## src/rtl/sram16_pkg.sv

```systemverilog
// Shared types and constants for the 16-bit async SRAM bus sequencer.
// Strobe vectors are ordered {ce_n, oe_n, we_n, lb_n, ub_n}.
package sram16_pkg;

    typedef enum logic [2:0] {
        StIdle,
        StWSetup,
        StWPulse,
        StWHold,
        StRAccess,
        StRTurn
    } state_e;

    localparam int unsigned DefAddrW      = 18;
    localparam int unsigned DefWaitCycles = 1;
    localparam int unsigned DefTurnCycles = 1;

    localparam logic [4:0] IdleStrobes = 5'b11111;

endpackage

```

## src/rtl/sram16_bus_ctrl.sv

```systemverilog
// Bus-side sequencer turning single-word req/rsp transactions into timed SRAM strobes,
// with a guaranteed turnaround after reads so the FPGA and the SRAM never both drive the bus.
module sram16_bus_ctrl
    import sram16_pkg::*;
#(
    parameter int unsigned ADDR_W      = DefAddrW,
    parameter int unsigned WAIT_CYCLES = DefWaitCycles,
    parameter int unsigned TURN_CYCLES = DefTurnCycles
) (
    input  logic              clock,
    input  logic              reset,
    input  logic              req_valid,
    output logic              req_ready,
    input  logic              req_write,
    input  logic [ADDR_W-1:0] req_addr,
    input  logic [15:0]       req_wdata,
    input  logic [1:0]        req_be,
    output logic              rsp_valid,
    output logic [15:0]       rsp_rdata,
    output logic [15:0]       io_write,
    output logic              io_write_enable,
    input  logic [15:0]       io_read,
    output logic [ADDR_W-1:0] sram_addr,
    output logic              sram_ce_n,
    output logic              sram_oe_n,
    output logic              sram_we_n,
    output logic              sram_lb_n,
    output logic              sram_ub_n
);

    if (TURN_CYCLES == 0) begin : g_bad_turn
        $error("TURN_CYCLES must be at least 1");
    end

    localparam int unsigned MaxCycles = (WAIT_CYCLES > TURN_CYCLES) ? WAIT_CYCLES : TURN_CYCLES;
    localparam int unsigned CntW      = $clog2(MaxCycles + 1);

    localparam logic [CntW-1:0] WaitLoad = CntW'(WAIT_CYCLES);
    localparam logic [CntW-1:0] TurnLoad = CntW'(TURN_CYCLES - 1);

    state_e          state_q, state_d;
    logic [CntW-1:0] cnt_q, cnt_d;
    logic [1:0]      be_q, be_d;
    logic            accept;
    logic [4:0]      strb_d;
    logic            wen_d;
    logic            rsp_valid_d;

    always_comb begin
        state_d = state_q;
        cnt_d   = cnt_q;
        accept  = (state_q == StIdle) && req_valid;

        unique case (state_q)
            StIdle: begin
                if (req_valid) begin
                    state_d = req_write ? StWSetup : StRAccess;
                    cnt_d   = req_write ? '0 : WaitLoad;
                end
            end
            StWSetup: begin
                state_d = StWPulse;
                cnt_d   = WaitLoad;
            end
            StWPulse: begin
                if (cnt_q == '0) begin
                    state_d = StWHold;
                end else begin
                    cnt_d = cnt_q - CntW'(1);
                end
            end
            StWHold: begin
                state_d = StIdle;
                cnt_d   = '0;
            end
            StRAccess: begin
                if (cnt_q == '0) begin
                    state_d = StRTurn;
                    cnt_d   = TurnLoad;
                end else begin
                    cnt_d = cnt_q - CntW'(1);
                end
            end
            StRTurn: begin
                if (cnt_q == '0) begin
                    state_d = StIdle;
                end else begin
                    cnt_d = cnt_q - CntW'(1);
                end
            end
            default: begin
                state_d = StIdle;
                cnt_d   = '0;
            end
        endcase
    end

    // Outputs are registered, so decode them from the state being entered.
    always_comb begin
        be_d        = accept ? req_be : be_q;
        strb_d      = IdleStrobes;
        wen_d       = 1'b0;
        rsp_valid_d = (state_q == StRAccess) && (cnt_q == '0);

        unique case (state_d)
            StWSetup, StWHold: begin
                strb_d = {1'b0, 1'b1, 1'b1, ~be_d[0], ~be_d[1]};
                wen_d  = 1'b1;
            end
            StWPulse: begin
                // An all-zero byte mask still walks the sequence but never pulses WE.
                strb_d = {1'b0, 1'b1, (be_d == 2'b00), ~be_d[0], ~be_d[1]};
                wen_d  = 1'b1;
            end
            StRAccess: begin
                strb_d = 5'b00100;
            end
            default: begin
                strb_d = IdleStrobes;
            end
        endcase
    end

    always_ff @(posedge clock) begin
        if (reset) begin
            state_q         <= StIdle;
            cnt_q           <= '0;
            be_q            <= '0;
            sram_addr       <= '0;
            io_write        <= '0;
            io_write_enable <= 1'b0;
            sram_ce_n       <= 1'b1;
            sram_oe_n       <= 1'b1;
            sram_we_n       <= 1'b1;
            sram_lb_n       <= 1'b1;
            sram_ub_n       <= 1'b1;
            rsp_valid       <= 1'b0;
            rsp_rdata       <= '0;
            req_ready       <= 1'b1;
        end else begin
            state_q         <= state_d;
            cnt_q           <= cnt_d;
            be_q            <= be_d;
            io_write_enable <= wen_d;
            {sram_ce_n, sram_oe_n, sram_we_n, sram_lb_n, sram_ub_n} <= strb_d;
            rsp_valid       <= rsp_valid_d;
            req_ready       <= (state_d == StIdle);
            if (accept) begin
                sram_addr <= req_addr;
                io_write  <= req_wdata;
            end
            if (rsp_valid_d) begin
                rsp_rdata <= io_read;
            end
        end
    end

    a_no_contention: assert property (@(posedge clock) disable iff (reset)
        !(io_write_enable && !sram_oe_n));

    a_we_qualified: assert property (@(posedge clock) disable iff (reset)
        !sram_we_n |-> (io_write_enable && !sram_ce_n));

endmodule

```

## config.mk

```make
export PLATFORM = ihp-sg13g2
export DESIGN_NAME = sram16_bus_ctrl
export DESIGN_NICKNAME = d
export VERILOG_FILES = /design/src/rtl/sram16_pkg.sv /design/src/rtl/sram16_bus_ctrl.sv
export SDC_FILE = /design/constraint.sdc
export NUM_CORES = 1
export LEC_CHECK = 0
export BUFFER_PORTS_ARGS = -buffer_cell sg13g2_buf_2
export CAP_MARGIN = 20
export CORE_MARGIN = 20
export CORE_UTILIZATION = 50
export DETAILED_ROUTE_END_ITERATION = 7
export PLACE_DENSITY = 0.82
export SYNTH_ARGS = -nofsm -noshare
export SYNTH_HDL_FRONTEND = slang
export SYNTH_SLANG_ARGS = --single-unit
```

## constraint.sdc

```tcl
create_clock -name clock -period 1.6 [get_ports clock]
set_clock_uncertainty 0.2 [all_clocks]
set_input_delay 0.4 -clock clock [delete_from_list [all_inputs] [get_ports clock]]
set_output_delay 0.4 -clock clock [all_outputs]
set_load 0.1 [all_outputs]
```

## ihp-sg13g2_excerpts/config.mk

```make
# From ihp-sg13g2/config.mk (excerpt)
# The design's config.mk overrides what is set with ?=.
export DONT_USE_CELLS += \
sg13g2_lgcp_1 \
sg13g2_sighold \
sg13g2_slgcp_1 \
sg13g2_dfrbp_2
export IO_PLACER_V ?= Metal2
export IO_PLACER_H ?= Metal3
export MIN_ROUTING_LAYER    ?= Metal2
export MAX_ROUTING_LAYER    ?= Metal5
```

## ihp-sg13g2_excerpts/tech.lef

```lef
# From ihp-sg13g2/lef/sg13g2_tech.lef (excerpt)
LAYER Metal2
  TYPE ROUTING ;
  DIRECTION VERTICAL ;
  PITCH 0.48 ;
  WIDTH 0.20 ;
END Metal2
LAYER Metal3
  TYPE ROUTING ;
  DIRECTION HORIZONTAL ;
  PITCH 0.42 ;
  WIDTH 0.20 ;
END Metal3
LAYER Metal4
  TYPE ROUTING ;
  DIRECTION VERTICAL ;
  PITCH 0.48 ;
  WIDTH 0.20 ;
END Metal4
LAYER Metal5
  TYPE ROUTING ;
  DIRECTION HORIZONTAL ;
  PITCH 0.42 ;
  WIDTH 0.20 ;
END Metal5
# From ihp-sg13g2/lef/sg13g2_stdcell.lef (excerpt)
SITE CoreSite
  CLASS CORE ;
  SIZE 0.48 BY 3.78 ;
END CoreSite
```

## ihp-sg13g2_excerpts/setRC.tcl

```tcl
# From ihp-sg13g2/setRC.tcl (excerpt)
# Resistance in kohm and capacitance in pF, per um of wire. Final timing uses extracted values instead.
set_layer_rc -layer Metal2 -resistance 2.53519E-03 -capacitance 1.69121E-04
set_layer_rc -layer Metal3 -resistance 1.54329E-03 -capacitance 1.82832E-04
set_layer_rc -layer Metal4 -resistance 6.31424E-04 -capacitance 1.66454E-04
set_layer_rc -layer Metal5 -resistance 6.84051E-04 -capacitance 8.57431E-05
set_wire_rc -signal -resistance 2.07259E-03 -capacitance 1.73072E-04
set_wire_rc -clock -resistance 2.48603E-03 -capacitance 1.44812E-04
```

## ihp-sg13g2_excerpts/cells.lib

```liberty
/* Parts of the Liberty data used for synthesis and timing (excerpt, values as in the source). It
   holds, for a selection of cell families, the type with the most instances after synthesis of the
   first run. It also covers part of the worst setup path after synthesis of the first run. Some of
   that path's arcs have their delay table, with only the index points near the path's slews and
   loads. Of an arc's conditions, only those that set its delay on the path are kept. Other cells,
   attributes and tables are omitted. */
/* ihp-sg13g2/lib/sg13g2_stdcell_typ_1p20V_25C.lib */
library (sg13g2_stdcell_typ_1p20V_25C) {
  delay_model : table_lookup;
  capacitive_load_unit (1,pf);
  leakage_power_unit : "1pW";
  time_unit : "1ns";
  voltage_unit : "1V";
  nom_temperature : 25;
  nom_voltage : 1.2;
  operating_conditions (sg13g2_stdcell_typ_1p20V_25C) {
    process : 1;
    temperature : 25;
    voltage : 1.2;
  }
  lu_table_template (TIMING_DELAY_7x7ds1) {
    variable_1 : input_net_transition;
    variable_2 : total_output_net_capacitance;
  }
  cell (sg13g2_a21oi_1) {
    area : 9.072;
    cell_leakage_power : 114.477;
    pin (Y) {
      direction : "output";
      function : "!((A1*A2)+B1)";
    }
    pin (A1) {
      direction : "input";
      capacitance : 0.00301392;
    }
    pin (A2) {
      direction : "input";
      capacitance : 0.00304949;
    }
    pin (B1) {
      direction : "input";
      capacitance : 0.00287829;
    }
  }
  cell (sg13g2_and3_1) {
    area : 12.7008;
    pin (X) {
      direction : "output";
      function : "(A*B*C)";
      timing () {
        related_pin : "A";
        timing_sense : positive_unate;
        timing_type : combinational;
        cell_rise (TIMING_DELAY_7x7ds1) {
          index_1 ("0.0186, 0.0966, 0.174");
          index_2 ("0.001, 0.0234");
          values ( \
            "0.0899004, 0.165508", \
            "0.1217, 0.197818", \
            "0.144849, 0.222502" \
          );
        }
      }
    }
    pin (A) {
      direction : "input";
      capacitance : 0.00253572;
    }
    pin (B) {
      direction : "input";
      capacitance : 0.00251441;
    }
    pin (C) {
      direction : "input";
      capacitance : 0.00252248;
    }
  }
  cell (sg13g2_buf_8) {
    area : 23.5872;
    pin (X) {
      direction : "output";
      function : "A";
      timing () {
        related_pin : "A";
        timing_sense : positive_unate;
        timing_type : combinational;
        cell_rise (TIMING_DELAY_7x7ds1) {
          index_1 ("0.0186, 0.0966");
          index_2 ("0.001, 0.1872");
          values ( \
            "0.0558704, 0.128711", \
            "0.0936785, 0.167695" \
          );
        }
      }
    }
    pin (A) {
      direction : "input";
      capacitance : 0.00856578;
    }
  }
  cell (sg13g2_dfrbpq_1) {
    area : 48.9888;
    cell_leakage_power : 510.516;
    pin (Q) {
      direction : "output";
      function : "IQ";
    }
    pin (CLK) {
      direction : "input";
      capacitance : 0.00276968;
    }
    pin (D) {
      direction : "input";
      capacitance : 0.00141962;
    }
    pin (RESET_B) {
      direction : "input";
      capacitance : 0.00508666;
    }
    ff (IQ,IQN) {
      clear : "RESET_B'";
      clocked_on : "CLK";
      next_state : "D";
    }
  }
  cell (sg13g2_mux2_1) {
    area : 18.144;
    pin (X) {
      direction : "output";
      function : "(!S*A0)+(S*A1)";
      timing () {
        related_pin : "S";
        timing_sense : negative_unate;
        timing_type : combinational;
        when : "(A0 * !A1)";
        cell_fall (TIMING_DELAY_7x7ds1) {
          index_1 ("0.0186, 0.0966");
          index_2 ("0.001, 0.0234");
          values ( \
            "0.138607, 0.204684", \
            "0.171992, 0.237997" \
          );
        }
      }
    }
    pin (A0) {
      direction : "input";
      capacitance : 0.00278055;
    }
    pin (A1) {
      direction : "input";
      capacitance : 0.00288461;
    }
    pin (S) {
      direction : "input";
      capacitance : 0.00505031;
    }
  }
  cell (sg13g2_nand2_1) {
    area : 7.2576;
    cell_leakage_power : 81.2456;
    pin (Y) {
      direction : "output";
      function : "!(A*B)";
    }
    pin (A) {
      direction : "input";
      capacitance : 0.00288593;
    }
    pin (B) {
      direction : "input";
      capacitance : 0.00297812;
    }
  }
  cell (sg13g2_nand3_1) {
    area : 9.072;
    pin (Y) {
      direction : "output";
      function : "!(A*B*C)";
      timing () {
        related_pin : "C";
        timing_sense : negative_unate;
        timing_type : combinational;
        cell_rise (TIMING_DELAY_7x7ds1) {
          index_1 ("0.0186, 0.0966");
          index_2 ("0.001, 0.0234");
          values ( \
            "0.0313866, 0.0958941", \
            "0.0617536, 0.139592" \
          );
        }
      }
    }
    pin (A) {
      direction : "input";
      capacitance : 0.00287977;
    }
    pin (B) {
      direction : "input";
      capacitance : 0.00300949;
    }
    pin (C) {
      direction : "input";
      capacitance : 0.00297917;
    }
  }
  cell (sg13g2_or4_1) {
    area : 14.5152;
    pin (X) {
      direction : "output";
      function : "(A+B+C+D)";
      timing () {
        related_pin : "B";
        timing_sense : positive_unate;
        timing_type : combinational;
        cell_fall (TIMING_DELAY_7x7ds1) {
          index_1 ("0.0186, 0.0966, 0.174");
          index_2 ("0.001, 0.0234");
          values ( \
            "0.181325, 0.268258", \
            "0.207851, 0.294941", \
            "0.227657, 0.315357" \
          );
        }
      }
    }
    pin (A) {
      direction : "input";
      capacitance : 0.00258785;
    }
    pin (B) {
      direction : "input";
      capacitance : 0.00249715;
    }
    pin (C) {
      direction : "input";
      capacitance : 0.00246439;
    }
    pin (D) {
      direction : "input";
      capacitance : 0.00238229;
    }
  }
}
```

# --- After elaboration in Yosys (flattened, before gate mapping) ---
# Cells that the tools add are included.
totals:
  reg_bits: 64
  output_inout_bits: 58
  elab_cells: 48
op_classes:
  add_sub_neg: 1
  n_eq_ne: 9
  n_mux: 13
  n_bitwise: 3
  n_reduce_logical: 8
ops:
  columns: ["op", "n"]
  rows:
  - ["two-way mux 3 bit", 5]
  - ["one-hot mux 3 bit (5 select lines)", 1]
  - ["one-hot mux 5 bit (3 select lines)", 1]
  - ["== test 3 x 2 -> 1 bit, second input constant", 3]
  - ["== test 3 bit, second input constant", 3]
  - ["== test 3 x 1 -> 1 bit, second input constant", 2]
  - ["logical NOT 3 bit", 2]
  - ["OR reduction 3 bit", 2]
  - ["two-way mux 1 bit", 4]
  - ["inverter 1 bit", 3]
  - ["one-hot mux 1 bit (3 select lines)", 1]
  - ["logical AND 1 bit", 2]
  - ["logical NOT 2 bit", 1]
  - ["two-way mux 2 bit", 1]
  - ["!= test 2 bit, second input constant", 1]
  - ["OR reduction 2 bit", 1]
  - ["subtractor 1 bit, second input constant", 1]

# --- Longest topological paths before layout ---
# Gate-level depths: netlist of the first run.
depth:
  ltp_word: 6
  depth_mapped: 6
  depth_no_buf: 5

# --- Least setup slack after synthesis of the first run ---
# OpenSTA, ideal clock, no wires.
synth_path:
  path_type: "input-to-reg"
  start: "input req_valid"
  end: "register sram_we_n"
  arrival_ns: 0.996
  t_required_ns: 1.281
  setup_slack_ns: 0.285
  path_stages: 5
  n_path_buf: 1
  path_cell_list: "and3_1 > buf_8 > mux2_1 > or4_1 > nand3_1"
synth_between:
  elab_chain_cells: 5
  elab_cells_between_ends: 11
  cone_classes: "4 x eq/ne; 4 x mux; 3 x reduce/logical"
synth_rtl:
  columns: ["item", "line_no", "source"]
  rows:
  - ["start: declaration", "sram16_bus_ctrl.sv:12", "input logic req_valid,"]
  - ["two-way mux 3 bit", "sram16_bus_ctrl.sv:56", "if (req_valid) begin"]
  - ["one-hot mux 3 bit (5 select lines)", "sram16_bus_ctrl.sv:54", "unique case (state_q)"]
  - ["== test 3 x 1 -> 1 bit or == test 3 x 2 -> 1 bit (tied branches)", "sram16_bus_ctrl.sv:105", "unique case (state_d)"]
  - ["OR reduction 2 bit", null, null]
  - ["one-hot mux 5 bit (3 select lines) *", "sram16_bus_ctrl.sv:105", null]
  - ["end signal: assignment", "sram16_bus_ctrl.sv:145", "{sram_ce_n, sram_oe_n, sram_we_n, sram_lb_n, sram_ub_n} <= strb_d;"]
  - ["end: declaration", "sram16_bus_ctrl.sv:26", "output logic sram_we_n,"]
# Every way passes the cells marked *; elsewhere a longest branch is shown, timed or not.
# A chain may end at the register's enable or synchronous reset.

# --- Final worst setup path of the first run ---
layout_path:
  start: "register state_q[0]"
  end: "register io_write[3]"
layout_between:
  elab_chain_cells: 2
layout_rtl:
  columns: ["item", "line_no", "source"]
  rows:
  - ["start: declaration", "sram16_bus_ctrl.sv:41", "state_e state_q, state_d;"]
  - ["start signal: assignment", "sram16_bus_ctrl.sv:126", "state_q <= StIdle;"]
  - ["start signal: assignment", "sram16_bus_ctrl.sv:141", "state_q <= state_d;"]
  - ["logical NOT 3 bit", "sram16_bus_ctrl.sv:52", "accept = (state_q == StIdle) && req_valid;"]
  - ["logical AND 1 bit", "sram16_bus_ctrl.sv:52", null]
  - ["end signal: assignment", "sram16_bus_ctrl.sv:150", "io_write <= req_wdata;"]
  - ["end: declaration", "sram16_bus_ctrl.sv:20", "output logic [15:0] io_write,"]
# No other way between the ends.

# --- The excerpt's cells in the synthesized netlist of the first run ---
synth_cell_usage:
  columns: ["cell_type", "n", "total_area_um2"]
  rows:
  - ["nand2_1", 95, 689.5]
  - ["dfrbpq_1", 64, 3135.3]
  - ["a21oi_1", 41, 372.0]
  - ["nand3_1", 4, 36.3]
  - ["buf_8", 3, 70.8]
  - ["mux2_1", 2, 36.3]
  - ["or4_1", 1, 14.5]
  - ["and3_1", 1, 12.7]
  - ["other types (19)", 81, 787.4]
  - ["total", 292, 5154.6]

# --- Cell delays on the worst setup path before layout of the first run ---
# OpenSTA, ideal clock, no wires.
synth_path_start:
  path_type: "input-to-reg"
  input_arrival_ns: 0.4000
synth_path_arcs:
  columns: ["cell_type", "arc", "edges", "in_slew_ns", "load_pF", "cell_delay_ns", "out_arrival_ns"]
  rows:
  - ["and3_1", "A -> X", "rise -> rise", 0.0000, 0.0087, 0.1083, 0.5083]
  - ["buf_8", "A -> X", "rise -> rise", 0.0541, 0.0306, 0.0847, 0.5930]
  - ["mux2_1", "S -> X", "rise -> fall", 0.0302, 0.0075, 0.1629, 0.7559]
  - ["or4_1", "B -> X", "fall -> fall", 0.0478, 0.0029, 0.1985, 0.9543]
  - ["nand3_1", "C -> Y", "fall -> rise", 0.0417, 0.0014, 0.0416, 0.9960]
synth_path_end:
  arrival_ns: 0.9960
  t_required_ns: 1.2810
  setup_slack_ns: 0.2850

==> run_results.csv, run 1 <==
group,metric,value,unit
critical_path,startpoint_type,"register",
clock_tree,cts_buffers,17,
clock_tree,cts.sinks,64,
routing,num_vias,2488,
yosys,synth_seq_area_share,0.608,
floorplan,rows,26,
yosys,synth_warnings,1,
global_route,grt_max_degree,17,
yosys,syn_area,5150,µm²
routing,dr.pass1.iters,4,
yosys,synth.distinct_cells,27,
timing,rsz0062_at_grt,"false",
timing,hold_viol_final,0,
clock_tree,cts_hold_buf,0,
min_path,hold_class,"input port to register",
timing,drv_fanout,1,
flow_run,max-cap-violations,0,
critical_path,arrival,1.43,ns
floorplan,initial_core_util,0.518,
yosys,synth_area_per_cell,17.7,µm²
clock_tree,cts_buffer_depth,2,
global_route,overflow,0,
final_layout,nNetsFinal,551,
timing,fmax,0.697,GHz
place,place.port_buffers,113,
yosys,synth-seq-cells,64,
pwr,p_leak,227,nW
timing,final_max_slew_viol_count,0,
yosys,synth_area_leaders,"dfrbpq_1 (61%), nand2_1 (13%), a21oi_1 (7.2%), a21oi_2 (2.8%), nand2_2 (2.1%)",
routing,drc_errors,0,
final_layout,insertedDiodeCount,0,
global_route,grt_pass1_wl,16.6,mm
clock_tree,cts_setup_buffers,0,
place,detailed_place_hpwl,9.25,mm
place,gp_congestion,0.559,
clock_tree,htree_num_levels,4,
timing,worstMarginPinSlew,0.355,ns
routing,via_per_inst,5.05,
clock_tree,cts_root_buf,"buf_4",
critical_path,cp.required,1.60,ns
global_route,antenna_found_initial,0,
routing,wl_per_cell,22.9,µm
pwr,p_per_area,639,nW/µm²
clock_tree,cts_tree,"done",
critical_path,cp_max_fo,8,
critical_path,path_class,"register to register",
clock_tree,clock_latency,0.33,ns
floorplan,taps,0,
yosys,synthesis.instances,292,
routing,routed_wl,11.3,mm
yosys,synth_top_area_share,0.608,
status,outcome,"finished, violations left",
global_route,grt_pass1_vias,2549,
floorplan,ios,114,
yosys,synth_most_common_cell,"nand2_1",
final_layout,fillers,466,
final_layout,utilization,0.707,
clock_tree,cts.repair.resized,0,
global_route,track_usage,0.0773,
final_layout,syn2layout_area_growth,36.5,%
yosys,synth.largest_area_cell,"dfrbpq_1",
clock_tree,cts.clk_slew.worst_paths,0.03,ns
floorplan,dieArea,20000,µm²
pwr,vdd_drop_max,7390,µV
routing,drtIter0Drc,147,
routing,ant_nets,0,
status,violations,"max-fanout violations",
timing,relSlewSlack,0.858,
timing,finalSetupTns,0,ns
floorplan,die_x,142,µm
timing,setup_violations,0,
yosys,synth_flop_cell,"dfrbpq_1",
yosys,synth_common_cells,"nand2_1 (95), dfrbpq_1 (64), a21oi_1 (41), buf_1 (11)",
floorplan,core-area,9950,µm²
timing,timing.final.crit_share,0.896,
floorplan,dieHeight,142,µm
critical_path,cp-end-kind,"register",
timing,fin_crit,1.43,ns
final_layout,layout-drive-gt1-share,0.312,
[placed cells by master (no fill, tap or decap), types with 2 or more instances in the layout]
cell,count
buf_2,113
nand2_1,95
dfrbpq_1,64
tiehi,64
a21oi_1,41
buf_1,27
buf_8,16
nand2_2,10
a21oi_2,10
nor2_1,8
nor2b_1,7
nor3_1,7
o21ai_1,5
nand3_1,4
and2_1,2
inv_1,2
a22oi_1,2
or2_1,2
mux2_1,2
nand2b_1,2
a21o_1,2
buf_4,2
[cell type report]
type / instances / area (µm²) / share of cell area
timing repair buffer: 141 / 1240 / 0.176
multi-input combinational: 204 / 1790 / 0.254
clock buffer: 17 / 392 / 0.0557
tie: 64 / 464 / 0.0660
inverter: 3 / 18.1 / 0.00258
sequential: 64 / 3140 / 0.446
[stage by stage]
step / std cells / setup WS (ns) / power (mW) / cell area [µm²] / hold WS, ns
floorplan: 355 / 0.285 / 3.12 / 5610 / 0.177
detailed placement: 476 / 0.0666 / 3.34 / 6640 / 0.0877
global route: 493 / 0.0761 / 4.63 / 7030 / 0.0169
CTS: 493 / 0.179 / 4.52 / 7030 / 0.0232
global placement: 476 / 0.134 / 3.32 / 6640 / 0.0842
finish: 493 / 0.166 / 4.49 / 7030 / 0.0357
[flip-flops by register name (all words and copies together), names as in the netlist]
signal           cells
sram_lb_n            1
io_write            16
sram_ub_n            1
state_q              3
rsp_valid            1
req_ready            1
cnt_q                1
sram_addr           18
sram_oe_n            1
sram_ce_n            1
io_write_enable      1
be_q                 2
rsp_rdata           16
sram_we_n            1
[kinds of logic after synthesis]
group	after synthesis	synth area share
AOI/OAI and AO/OA	60	0.118
xor gates and xnor gates	1	0.00282
buffers and inverters	23	0.0433
DFF	64	0.608
muxes	2	0.00704
other	1	0.00141
and+or+nand+nor	141	0.219
[path summary, 6_finish.rpt]
| path | slack [ns] | depth (start not counted) | endpoint | start |
|---|---|---|---|---|
| setup / recovery | 0.17 | 6 | io_write[3] | state_q[0] |
| hold reg to reg | 0.09 | 2 | sram_addr[17] | sram_addr[17] |
| setup reg to reg | 0.17 | 6 | io_write[3] | state_q[0] |
| hold / removal | 0.04 | 3 | rsp_rdata[10] | io_read[10] |
[where the power goes]
part / internal, mW / switching [mW]
registers: 2.34 / 0.0519
logic: 0.223 / 0.702
clock network: 0.751 / 0.422
total: 3.32 / 1.18
[critical path: stages (launching register included)]
cell and delay [ns]:
dfrbpq_1 0.24, nor2_2 0.11, and3_1 0.20, buf_1 0.16
buf_1 0.20, nand2_1 0.10, a21oi_1 0.09
[layer usage]
layer | up-vias | global-route usage | wire length (µm)
Metal1 | 1346 | - | -
Metal2 | 1100 | 0.184 | 5680
Metal3 | 42 | 0.132 | 5470
Metal4 | 0 | 0 | 153
Metal5 | - | 0 | 0
Power figures use the tool's default switching activity.
==> run 2, diff against run 1 <==
SETUP_SLACK_MARGIN = 0.3   (was unset)
==> run 2 against run 1 <==
  * The flow still finishes with violations (max-fanout violations)
  * Largest power group unchanged
  * Die area stayed put
  * Fmax is 10% higher
  * Highest routed layer is now Metal5
  * Worst hold slack better by 0.0054 ns
==> run_results.csv, run 2 (synthesis gave the netlist of run 1 again) <==
group,metric,value,unit
clock_tree,cts.clk_slew.worst_paths,0.04,ns
floorplan,die_x,142,µm
clock_tree,cts_buffers,17,
final_layout,nNetsFinal,563,
routing,drtIter0Drc,193,
place,gp_congestion,0.554,
routing,dr.pass1.iters,4,
clock_tree,htree_num_levels,4,
critical_path,path_class,"register to register",
floorplan,dieArea,20000,µm²
floorplan,initial_core_util,0.518,
critical_path,startpoint_type,"register",
final_layout,syn2layout_area_growth,56.7,%
min_path,hold_class,"input port to register",
floorplan,dieHeight,142,µm
critical_path,arrival,1.31,ns
pwr,p_per_area,595,nW/µm²
flow_run,max-cap-violations,0,
pwr,p_leak,205,nW
routing,dr_wl_metal4,883,µm
final_layout,final_cell_mix,"nand2_1 (94), buf_8 (73), tiehi (64)",
clock_tree,clock_latency,0.32,ns
global_route,grt_pass1_vias,2692,
timing,fin_crit,1.30,ns
timing,fin_ws,0.296,ns
final_layout,layout-drive-gt1-share,0.398,
routing,highest_layer,"Metal5",
critical_path,cp.required,1.60,ns
timing,fmax,0.767,GHz
floorplan,ios,114,
pwr,p_total,4.80,mW
clock_tree,cts_buffer_depth,2,
timing,relSlewSlack,0.925,
timing,rsz0062_at_grt,"false",
floorplan,core-area,9950,µm²
critical_path,max_stage_delay,0.21,ns
global_route,grt_max_degree,17,
routing,drc_errors,0,
place,dpl_cell_area,6650,µm²
routing,wl_metal2,7.19,mm
final_layout,fillers,359,
floorplan,rows,26,
routing,ant_nets,0,
global_route,overflow,0,
timing,hold_viol_final,0,
final_layout,postLayoutCellArea,8080,µm²
critical_path,cp_top_family,"simple AND/OR/NAND/NOR gates",
final_layout,largest_reg_flops,18,
pwr,vdd_drop_max,3690,µV
timing,timing.final.crit_share,0.815,
status,outcome,"finished, violations left",
critical_path,cp_max_fo,6,
critical_path,worstPathCellList,"nor2_2 > and3_2 > buf_2 > buf_1 > nand2_1 > a21oi_1",
routing,routed_wl,14.1,mm
place,dp_cells,475,
critical_path,path_buf_inv,2,
routing,via_per_inst,5.48,
place,pre_cts_ws,0.0849,ns
final_layout,insertedDiodeCount,0,
routing,wl_metal3,6.06,mm
global_route,track_usage,0.0893,
place,place.port_buffers,113,
critical_path,cp-end-kind,"register",
place,detailed_place_hpwl,8.96,mm
clock_tree,cts_tree,"done",
timing,worstMarginPinSlew,0.188,ns
clock_tree,cts.sinks,64,
timing,finalSetupTns,0,ns
routing,wl_per_cell,28.0,µm
final_layout,largestRegisters,"sram_addr: 18 flops, io_write: 16 flops, rsp_rdata: 16 flops",
routing,num_vias,2765,
floorplan,taps,0,
clock_tree,cts_root_buf,"buf_4",
global_route,grt_pass1_wl,19.1,mm
timing,drv_fanout,1,
timing,final_max_slew_viol_count,0,
timing,setup_violations,0,
status,violations,"max-fanout violations",
global_route,antenna_found_initial,0,
final_layout,layoutNonFillerInstCount,505,
final_layout,layout_commonest_cell,"nand2_1",
final_layout,largest_register,"sram_addr",
critical_path,cpMaxStageDelayCell,"dfrbpq_2",
==> run 2: metrics by stage <==
step           hold slack [ns]   util
5_1_grt                 0.0133  0.811
3_5_place_dp            0.0895  0.668
6_report                0.0411  0.811
3_3_place_gp            0.0846  0.668
4_1_cts                 0.0274  0.769
2_1_floorplan            0.177      -
==> run 2: repair_timing <==
| item | CTS | global route |
|---|---|---|
| endpoints found under the setup margin | 75 | 82 |
| hold buffers | 0 | 0 |
| gates resized for setup | 93 | 63 |
| pin swaps | 1 | 5 |
| setup buffers | 1 | 12 |
==> run 2: area by class of cell <==
type,instances,area (µm²),share of cell area
multi-input cells,204,1800,0.223
tie cells,64,464,0.0575
clock buffers,17,392,0.0485
inverters,3,18.1,0.00225
flip-flops and latches,64,3190,0.395
repair buffers,153,2210,0.274
==> run 2: metal layers <==
metal   global-route usage  vias to the layer above
Metal3               0.137                      108
Metal1                   -                     1367
Metal2               0.226                     1288
Metal5                   0                        -
Metal4             0.00592                        2
==> run 2: path summary, 6_finish.rpt <==
kind,from,end,slack (ns),cells past startpoint
min reg2reg,rsp_rdata[15],rsp_rdata[15],0.11,2
max reg2reg,state_q[0],io_write[11],0.30,6
max,state_q[0],io_write[11],0.30,6
min,io_read[7],rsp_rdata[7],0.04,3
==> run 2: where the power goes <==
part	switching [mW]	total, mW	internal, mW
registers	0.0823	2.44	2.36
clock network	0.441	1.19	0.751
logic	0.741	1.17	0.427
==> run 2: tightest hold or removal path: stages <==
cell	delay, ns
buf_2	0.06
nand2_2	0.03
a21oi_2	0.04
==> run 3, diff against run 2 <==
clock period = 1.25 ns   (was 1.6 ns; I/O delays follow)
==> run 3 against run 2 <==
  * The run now fails in 4_1_cts
  * Synthesized area is the same
  * Synthesized cell count is the same
==> run_results.csv, run 3 <==
group,metric,value,unit
status,outcome,"stopped before the end",
status,haltStage,"4_1_cts",
status,error,"[ERROR DPL-0038] Utilization greater than 100%, impossible to legalize",
yosys,synth-simple-area-share,0.219,
yosys,synth_top_area_share,0.608,
yosys,synth.distinct_cells,27,
floorplan,rows,26,
yosys,synth_comb_area_leader,"simple AND/OR/NAND/NOR gates",
place,gp_congestion,0.571,
clock_tree,cts_setup_buffers,39,
yosys,synth-seq-cells,64,
floorplan,ios,114,
yosys,synth_common_cells,"nand2_1 (95), dfrbpq_1 (64), a21oi_1 (41), buf_1 (11)",
yosys,synth_xor_area_frac,0.00282,
place,pre_cts_ws,-0.103,ns
clock_tree,cts_hold_buf,51,
yosys,synthesis.instances,292,
yosys,syn_area,5150,µm²
clock_tree,htree_num_levels,4,
clock_tree,cts.repair.resized,275,
place,detailed_place_hpwl,9.14,mm
yosys,synth_warnings,1,
clock_tree,cts_buffer_depth,2,
place,place.port_buffers,113,
yosys,synth.largest_area_cell,"dfrbpq_1",
yosys,synth_seq_area_share,0.608,
yosys,synth_area_per_cell,17.7,µm²
yosys,synth_most_common_cell,"nand2_1",
floorplan,initial_core_util,0.518,
floorplan,die_x,142,µm
clock_tree,cts_buffers,17,
yosys,synth_flop_cell,"dfrbpq_1",
yosys,synth-compound-area-share,0.118,
clock_tree,cts.sinks,64,
yosys,synth_area_leaders,"dfrbpq_1 (61%), nand2_1 (13%), a21oi_1 (7.2%), a21oi_2 (2.8%), nand2_2 (2.1%)",
clock_tree,cts_root_buf,"buf_4",
floorplan,dieHeight,142,µm
yosys,synthMuxAreaShare,0.00704,
[run 3: cell families after synthesis]
logic type	count (synthesis)
mux	2
buf+inv	23
xor+xnor	1
flops	64
simple gates	141
other cells	1
compound gates	60
[run 3: metrics by stage]
stage / cells / cell area, µm² / TNS [ns] / hold WS [ns]
floorplan: 355 / 5730 / 0 / 0.154
global placement: 488 / 6790 / -1.01 / 0.0825
detailed placement: 489 / 6790 / -1.67 / 0.0881
==> run 4, diff against run 3 <==
CORE_UTILIZATION = 40   (was 50)
PLACE_DENSITY = unset   (was 0.82)
PLACE_DENSITY_LB_ADDON = 0.15   (was unset)
SETUP_SLACK_MARGIN = unset   (was 0.3)
==> run 4 against run 3 <==
  * The flow now finishes, with violations (max-fanout violations)
==> run_results.csv, run 4 (synthesis gave the netlist of run 1 again) <==
group,metric,value,unit
floorplan,dieArea,23600,µm²
final_layout,largest_register,"sram_addr",
final_layout,final_cell_mix,"nand2_1 (95), buf_2 (66), tiehi (64)",
clock_tree,htree_num_levels,4,
clock_tree,clock_latency,0.33,ns
final_layout,layout-drive-gt1-share,0.313,
place,place.port_buffers,113,
timing,setup_violations,0,
final_layout,syn2layout_area_growth,69.2,%
timing,finalSetupTns,0,ns
floorplan,die_x,154,µm
min_path,hold_class,"input port to register",
final_layout,multiInputGateArea,1790,µm²
final_layout,postLayoutCellArea,8720,µm²
critical_path,arrival,1.21,ns
clock_tree,cts_buffer_depth,2,
floorplan,ios,114,
place,detailed_place_hpwl,9.26,mm
clock_tree,cts.clk_slew.worst_paths,0.03,ns
global_route,antenna_found_initial,0,
routing,wl_per_cell,22.8,µm
pwr,p_per_area,702,nW/µm²
critical_path,startpoint_type,"input port",
timing,worstMarginPinSlew,0.187,ns
floorplan,taps,0,
clock_tree,cts_root_buf,"buf_4",
clock_tree,cts.sinks,64,
timing,fin_crit,1.22,ns
final_layout,largest_reg_flops,18,
final_layout,nNetsFinal,627,
final_layout,seq_area,3140,µm²
floorplan,dieHeight,154,µm
global_route,grt_max_degree,17,
critical_path,cp-end-kind,"register",
final_layout,layout_commonest_cell,"nand2_1",
timing,timing.final.crit_share,0.974,
clock_tree,cts_tree,"done",
timing,final_max_slew_viol_count,0,
routing,num_vias,2739,
floorplan,initial_core_util,0.415,
critical_path,cp_max_fo,8,
critical_path,path_class,"input port to register",
floorplan,rows,29,
flow_run,max-cap-violations,0,
routing,ant_nets,0,
timing,hold_viol_final,0,
status,violations,"max-fanout violations",
routing,routed_wl,13.0,mm
pwr,p_leak,314,nW
routing,drc_errors,0,
place,dpl_cell_area,6850,µm²
final_layout,largestRegisters,"sram_addr: 18 flops, io_write: 16 flops, rsp_rdata: 16 flops",
timing,fmax,0.822,GHz
global_route,overflow,0,
timing,relSlewSlack,0.925,
global_route,grt_pass1_wl,19.8,mm
critical_path,cp.required,1.25,ns
final_layout,insertedDiodeCount,0,
global_route,grt_pass1_vias,2961,
pwr,p_total,6.12,mW
place,gp_congestion,0.547,
pwr,vdd_drop_max,7870,µV
timing,drv_fanout,1,
clock_tree,cts_buffers,17,
status,outcome,"finished, violations left",
routing,dr.pass1.iters,4,
routing,drtIter0Drc,169,
routing,via_per_inst,4.81,
global_route,track_usage,0.0758,
floorplan,core-area,12400,µm²
final_layout,fillers,576,
[run 4: critical path: stages]
cell           delay [ns]
dlygate4sd3_1        0.36
buf_2                0.12
buf_1                0.15
buf_2                0.17
a21oi_1              0.10
[run 4: worst paths after layout]
check	from	end	slack (ns)	cells after the start
worst max-delay path	reset	rsp_rdata[1]	0.03	5
worst min register to register	sram_addr[12]	sram_addr[12]	0.10	2
worst min-delay path	req_write	state_q[2]	0.08	4
worst max register to register	state_q[0]	rsp_rdata[2]	0.04	7
[run 4: layout make-up]
cell class	instances	area share
Clock buffer	17	0.0449
Inverter	3	0.00208
Multi-Input combinational cell	204	0.206
Sequential cell	64	0.360
Tie cell	64	0.0533
Timing Repair Buffer	217	0.334
[run 4: what timing repair did]
item                                    4_1_cts  5_1_grt
hold buffers                                 51        0
gates resized for setup                      52       48
gates cloned                                  0        0
pin swaps                                     0        5
setup buffers                                 0        6
endpoints found under the setup margin       65       82
hold endpoints to repair                     52        0
[run 4: stage by stage]
step | hold WS [ns] | utilization | setup WS (ns) | instances
after floorplan | 0.177 | - | 0.00456 | 355
after global placement | 0.0836 | 0.551 | -0.0821 | 495
after detailed placement | 0.0883 | 0.551 | -0.142 | 495
after CTS | 0.0578 | 0.672 | 0.000522 | 563
after global routing | 0.0848 | 0.702 | -0.0347 | 569
final | 0.0803 | 0.702 | 0.0330 | 569
[run 4: routing by layer]
layer	wire length [µm]	up-vias	GRT usage	share of wire
Metal5	0	-	0	0
Metal1	-	1499	-	-
Metal2	7150	1222	0.197	0.55
Metal3	5670	18	0.116	0.44
Metal4	130	0	0	0.010
[run 4: power by group]
group	internal, mW	switching [mW]
Clock	0.961	0.551
Combinational	0.587	0.940
Sequential	3.00	0.0806
Total	4.55	1.57
